### src/rtl/rf_trace_pkg.sv
// Shared types and constants for the register-file write trace buffer.
package rf_trace_pkg;

    localparam int NUM_REGS = 32;
    localparam logic [15:0] DROP_CNT_MAX = 16'hFFFF;
    localparam int TS_WIDTH_MAX = 32;

    // Timestamp field sized for the widest supported counter; narrower counters zero-extend.
    typedef struct packed {
        logic [4:0]              reg_idx;
        logic [31:0]             data;
        logic [TS_WIDTH_MAX-1:0] ts;
        logic                    lost;
    } trace_entry_t;

endpackage

### src/rtl/rf_trace_fifo.sv
// First-word-fall-through FIFO with registered head, occupancy output and synchronous flush.
module rf_trace_fifo #(
    parameter int DEPTH = 16,
    parameter int WIDTH = 8
) (
    input  logic                     clock,
    input  logic                     reset_n,
    input  logic                     flush,
    input  logic                     push,
    input  logic                     pop,
    input  logic [WIDTH-1:0]         wdata,
    output logic [WIDTH-1:0]         rdata,
    output logic                     valid,
    output logic                     full,
    output logic [$clog2(DEPTH):0]   level
);

    localparam int AW = $clog2(DEPTH);
    localparam logic [AW:0] PTR_ONE = {{AW{1'b0}}, 1'b1};

    logic [WIDTH-1:0] mem [DEPTH];
    logic [AW:0]      wr_ptr, rd_ptr, wr_ptr_nxt, rd_ptr_nxt, level_nxt;
    logic             do_push, do_pop;

    assign level   = wr_ptr - rd_ptr;
    assign full    = (level == {1'b1, {AW{1'b0}}});
    assign do_pop  = pop & valid;
    assign do_push = push & (~full | do_pop);

    always_comb begin
        wr_ptr_nxt = wr_ptr;
        rd_ptr_nxt = rd_ptr;
        if (flush) begin
            wr_ptr_nxt = '0;
            rd_ptr_nxt = '0;
        end else begin
            if (do_push) wr_ptr_nxt = wr_ptr + PTR_ONE;
            if (do_pop)  rd_ptr_nxt = rd_ptr + PTR_ONE;
        end
    end

    assign level_nxt = wr_ptr_nxt - rd_ptr_nxt;

    always_ff @(posedge clock) begin
        if (do_push && !flush) mem[wr_ptr[AW-1:0]] <= wdata;
    end

    // Head register looks ahead to the post-edge read pointer; bypass when that slot is being written now.
    always_ff @(posedge clock or negedge reset_n) begin
        if (!reset_n) begin
            wr_ptr <= '0;
            rd_ptr <= '0;
            valid  <= 1'b0;
            rdata  <= '0;
        end else begin
            wr_ptr <= wr_ptr_nxt;
            rd_ptr <= rd_ptr_nxt;
            valid  <= (level_nxt != '0);
            if (level_nxt == '0)
                rdata <= '0;
            else if (do_push && !flush && (rd_ptr_nxt[AW-1:0] == wr_ptr[AW-1:0]))
                rdata <= wdata;
            else
                rdata <= mem[rd_ptr_nxt[AW-1:0]];
        end
    end

endmodule

### src/rtl/rf_write_trace.sv
// Timestamped trace of architectural register-file writes, with drop accounting
// and a shadow copy of the register file behind a registered read port.
module rf_write_trace
    import rf_trace_pkg::*;
#(
    parameter int DEPTH    = 16,
    parameter int TS_WIDTH = 16,
    parameter bit DROP_R0  = 1'b1
) (
    input  logic                     clock,
    input  logic                     reset_n,
    input  logic                     rf_we,
    input  logic [4:0]               rf_waddr,
    input  logic [31:0]              rf_wdata,
    input  logic                     enable,
    input  logic                     clear,
    output logic                     trace_valid,
    input  logic                     trace_ready,
    output logic [4:0]               trace_reg,
    output logic [31:0]              trace_data,
    output logic [TS_WIDTH-1:0]      trace_ts,
    output logic                     trace_lost,
    output logic                     overflow,
    output logic [15:0]              dropped_count,
    output logic [$clog2(DEPTH):0]   fifo_level,
    input  logic [4:0]               shadow_addr,
    output logic [31:0]              shadow_data
);

    localparam int ENTRY_W = 5 + 32 + TS_WIDTH + 1;

    logic [TS_WIDTH-1:0] ts_cnt;
    logic                pending_lost;
    logic                eligible, capture, drop, fifo_full;
    logic [ENTRY_W-1:0]  push_entry, head_entry;
    logic [31:0]         shadow [NUM_REGS];

    assign eligible   = rf_we && ((rf_waddr != 5'd0) || !DROP_R0);
    assign capture    = eligible && enable && !clear;
    assign drop       = capture && fifo_full && !(trace_valid && trace_ready);
    assign push_entry = {rf_waddr, rf_wdata, ts_cnt, pending_lost};
    assign {trace_reg, trace_data, trace_ts, trace_lost} = head_entry;

    rf_trace_fifo #(
        .DEPTH (DEPTH),
        .WIDTH (ENTRY_W)
    ) u_fifo (
        .clock   (clock),
        .reset_n (reset_n),
        .flush   (clear),
        .push    (capture),
        .pop     (trace_ready),
        .wdata   (push_entry),
        .rdata   (head_entry),
        .valid   (trace_valid),
        .full    (fifo_full),
        .level   (fifo_level)
    );

    // The timestamp free-runs through clear so traces stay comparable across flushes.
    always_ff @(posedge clock or negedge reset_n) begin
        if (!reset_n) begin
            ts_cnt        <= '0;
            pending_lost  <= 1'b0;
            overflow      <= 1'b0;
            dropped_count <= '0;
        end else begin
            ts_cnt <= ts_cnt + TS_WIDTH'(1);
            if (clear) begin
                pending_lost  <= 1'b0;
                overflow      <= 1'b0;
                dropped_count <= '0;
            end else if (drop) begin
                pending_lost <= 1'b1;
                overflow     <= 1'b1;
                if (dropped_count != DROP_CNT_MAX) dropped_count <= dropped_count + 16'd1;
            end else if (capture) begin
                pending_lost <= 1'b0;
            end
        end
    end

    always_ff @(posedge clock or negedge reset_n) begin
        if (!reset_n) begin
            for (int i = 0; i < NUM_REGS; i++) shadow[i] <= '0;
            shadow_data <= '0;
        end else begin
            if (eligible) shadow[rf_waddr] <= rf_wdata;
            if (eligible && (rf_waddr == shadow_addr))
                shadow_data <= rf_wdata;
            else
                shadow_data <= shadow[shadow_addr];
        end
    end

endmodule
### config.mk
export PLATFORM = asap7
export DESIGN_NAME = rf_write_trace
export DESIGN_NICKNAME = d
export VERILOG_FILES = /design/src/rtl/rf_trace_pkg.sv /design/src/rtl/rf_trace_fifo.sv /design/src/rtl/rf_write_trace.sv
export SDC_FILE = /design/constraint.sdc
export NUM_CORES = 2
export LEC_CHECK = 0
export BUFFER_PORTS_ARGS = -buffer_cell BUFx2_ASAP7_75t_R
export CORE_MARGIN = 3
export CORE_UTILIZATION = 38
export CORNER = BC
export DETAILED_ROUTE_END_ITERATION = 7
export GPL_TIMING_DRIVEN = 0
export PLACE_DENSITY = 0.65
export SYNTH_ARGS = -nofsm -noshare
export SYNTH_HDL_FRONTEND = slang
export SYNTH_SLANG_ARGS = --single-unit
### constraint.sdc
# times in ps, capacitances in fF
create_clock -name clock -period 1080 [get_ports clock]
set_input_delay 324 -clock clock [delete_from_list [all_inputs] [get_ports clock]]
set_output_delay 324 -clock clock [all_outputs]
set_load 10 [all_outputs]
==> flow_summary.toml <==
[status]
status = "finished clean"

[critical_path]
crit_chain = "BUFx3 -> BUFx2 -> AND2x2 -> FAx1 -> MAJx2 -> AOI211x1 -> NOR2x1 -> BUFx2"
worst-path-max-fanout = 10
path_common_cell = "BUFx2"
critPathSlowestCell = "DFFASRHQNx1"
endpoint_kind = "primary output"
crit_type = "register to primary output"
start_kind = "register"
arrival_ps = 352
slowest_delay_ps = 40
cp.required_ps = 756

[floorplanning]
rows = 230
dieArea_mm2 = 0.00467
fp.dieH_um = 68.3
die_w_um = 68.3
ios = 157
start_util_pct = 38.2
core-area_mm2 = 0.00387

[synthesis]
synth.avg_cell_area_um2 = 0.140
yosys-top-cells-count = "AO21x1, NOR2x1, DFFASRHQNx1, BUFx2, DFFHQNx1"
synthAdderAreaFrac_pct = 0.0227
synthCells = 10549
yosys-top-cells-area = "DFFASRHQNx1, DFFHQNx1, AO21x1, NOR2x1, BUFx2"
yosys_warnings = 1
yosys.area_share.simple_pct = 20.2
synthArstFlopShare_pct = 56.5
synth_top_area_share_pct = 28.8
post-synth-top-count-cell = "AO21x1"
yosysTopAreaCell = "DFFASRHQNx1"
synth-seq-cells = 1987
synth_cell_types = 43
syn_area_mm2 = 0.00148
synth-xor-area-share_pct = 0.458
synth_comb_area_leader = "compound AO/OA/AOI/OAI gates"
synthFlopType = "DFFASRHQNx1"
ys_seq_area_share_pct = 45.9
synth_compound_area_share_pct = 25.4

[cts]
cts_sinks = 1987
clkTransAtPathRegs_ps = 16
cts_buffer_depth = 4
numCtsBuffers = 107
cts_root_buf = "BUFx16f"
cts_repair_resize_count = 0
tritoncts = "done"
cts_max_level = 3
clk_latency_ps = 109
cts_setup_buffers = 0
hold_buffers = 0

[global_route]
grt_pass1_wl_mm = 61.3
busiest_layer = "M2"
gr-total-overflow = 0
grt_pass1_vias = 90706
use_m3_pct = 22.4
grt_max_degree = 117
use_m4_pct = 3.04
grt_use_m2_pct = 25.1
grt.total_usage_pct = 10.9

[cells_and_area]
synthToLayoutAreaGrowth_pct = 9.86
drive_above_1_share_pct = 24.2
utilization_pct = 41.9
design_area_mm2 = 0.00162
multi_input_area_um2 = 680
final_nets = 11992
antenna-diode-count = 0
n_fill_cell = 18905
regArea_um2 = 678
stdcell_count = 12720

[power_and_ir_drop]
vdd_drop_max_mv = 2.17
p_leak_nw = 900
power_w = 0.00802
powerDensity_mw_per_mm2 = 4940

[routing]
drt_first_iter_violations = 3090
vias = 108776
routed_via_density = 8.55
antenna_left = 0
wire_per_inst_um = 3.48
drc = 0
first_pass_iters = 5
drt_wl_total_mm = 44.3

[timing]
finalSetupViolations = 0
worst_pin_slew_ps = 320
finalHoldViolCount = 0
period_needed_ps = 676
fmax_mhz = 1480
max_slew_margin_pct = 0.0195
slew_violations = 0
finalCritPeriodShare_pct = 62.6
finClkSkew_ps = 13.9
rsz0062_at_grt = "false"

[min_path]
worstHoldPathType = "register to register"

[place]
placed_cell_area_mm2 = 0.00156
hpwl_mm = 33.2
dp.cells = 12525
gp_congestion = 0.633
io_buffers = 151

[job]
drv_cap = 0
## cells by family after synthesis
| family | Yosys count |
|---|---|
| fa+ha+maj | 2 |
| flops | 1987 |
| simple gates | 3326 |
| compound gates | 3445 |
| other cells | 1 |
| buf+inv | 1746 |
| xor+xnor | 42 |
## cell usage in the layout, fill, tap and decap left out, types with 34 or more instances in the layout
cell,instances
AO21x1,1908
NOR2x1,1600
BUFx2,1150
DFFASRHQNx1,1123
TIEHIx1,1123
DFFHQNx1,864
NAND2x1,765
OA211x2,601
INVx1,598
AND4x1,416
OA21x2,383
OR3x1,272
AO221x1,151
OA31x2,146
AND2x2,120
AOI211x1,109
BUFx24,107
AND3x1,81
BUFx3,74
AO211x2,68
OR2x2,41
OAI21x1,37
XNOR2x2,34
## flip-flops by register name, indices dropped and copies added (netlist names)
signal	flops
u_fifo.rdata	54
overflow	1
dropped_count	16
u_fifo.mem	864
pending_lost	1
shadow_data	32
shadow	992
ts_cnt	16
u_fifo.valid	1
u_fifo.rd_ptr	5
u_fifo.wr_ptr	5
## final cells by class
type | instances | area share (%)
plain buffers | 1144 | 5.73
inverters | 602 | 1.63
multi-input cells | 6815 | 41.9
repair buffers | 163 | 0.944
flip-flops and latches | 1987 | 41.8
clock buffers | 158 | 3.48
clock inverters | 36 | 0.285
well taps | 692 | 1.24
tie cells | 1123 | 3.03
## stage by stage
stage / setup TNS [ps] / setup slack (ps) / hold WS, ps
after floorplan: 0 / 503 / 38.7
after global placement: -798999 / -872 / 40.7
after detailed placement: 0 / 386 / 40.8
after CTS: 0 / 387 / 40.9
after global routing: 0 / 389 / 41.6
final: 0 / 404 / 40.7
## report_power, final
part | total, W | internal, W | switching [W]
clock | 0.00264 | 0.00159 | 0.00105
combinational | 0.00181 | 0.000919 | 0.000890
sequential | 0.00357 | 0.00322 | 0.000351
## layer usage
metal,wire (um),vias to the layer above,share of wire [%]
M5,1280,27,2.9
M6,35,8,0.079
M2,15600,62500,35
M7,54,-,0.12
M1,-,37635,-
M4,5740,559,13
M3,21600,8047,49
## worst max-delay path, delay by kind of cell, from the launching register on
| kind | cells | cell delay (ps) |
|---|---|---|
| fa+ha+maj | 2 | 54 |
| flops | 1 | 40 |
| buf+inv | 3 | 78 |
| simple gates | 2 | 40 |
| compound gates | 1 | 26 |
## worst paths after layout
| check | depth (start not counted) | end | start | slack, ps |
|---|---|---|---|---|
| min in group asynchronous | 1 | u_fifo.rdata[41]$_DFF_PN0_ | reset_n | 229 |
| hold / removal | 1 | dropped_count[15]$_DFFE_PN0P_ | dropped_count[15]$_DFFE_PN0P_ | 41 |
| setup / recovery | 8 | fifo_level[4] | u_fifo.wr_ptr[0]$_DFF_PN0_ | 404 |
| hold reg to reg | 1 | dropped_count[15]$_DFFE_PN0P_ | dropped_count[15]$_DFFE_PN0P_ | 41 |
| max in group asynchronous | 4 | shadow[595]$_DFFE_PN0P_ | reset_n | 459 |
| setup reg to reg | 14 | u_fifo.rdata[37]$_DFF_PN0_ | u_fifo.wr_ptr[0]$_DFF_PN0_ | 623 |
No activity file was read; power rests on OpenSTA's default activity.
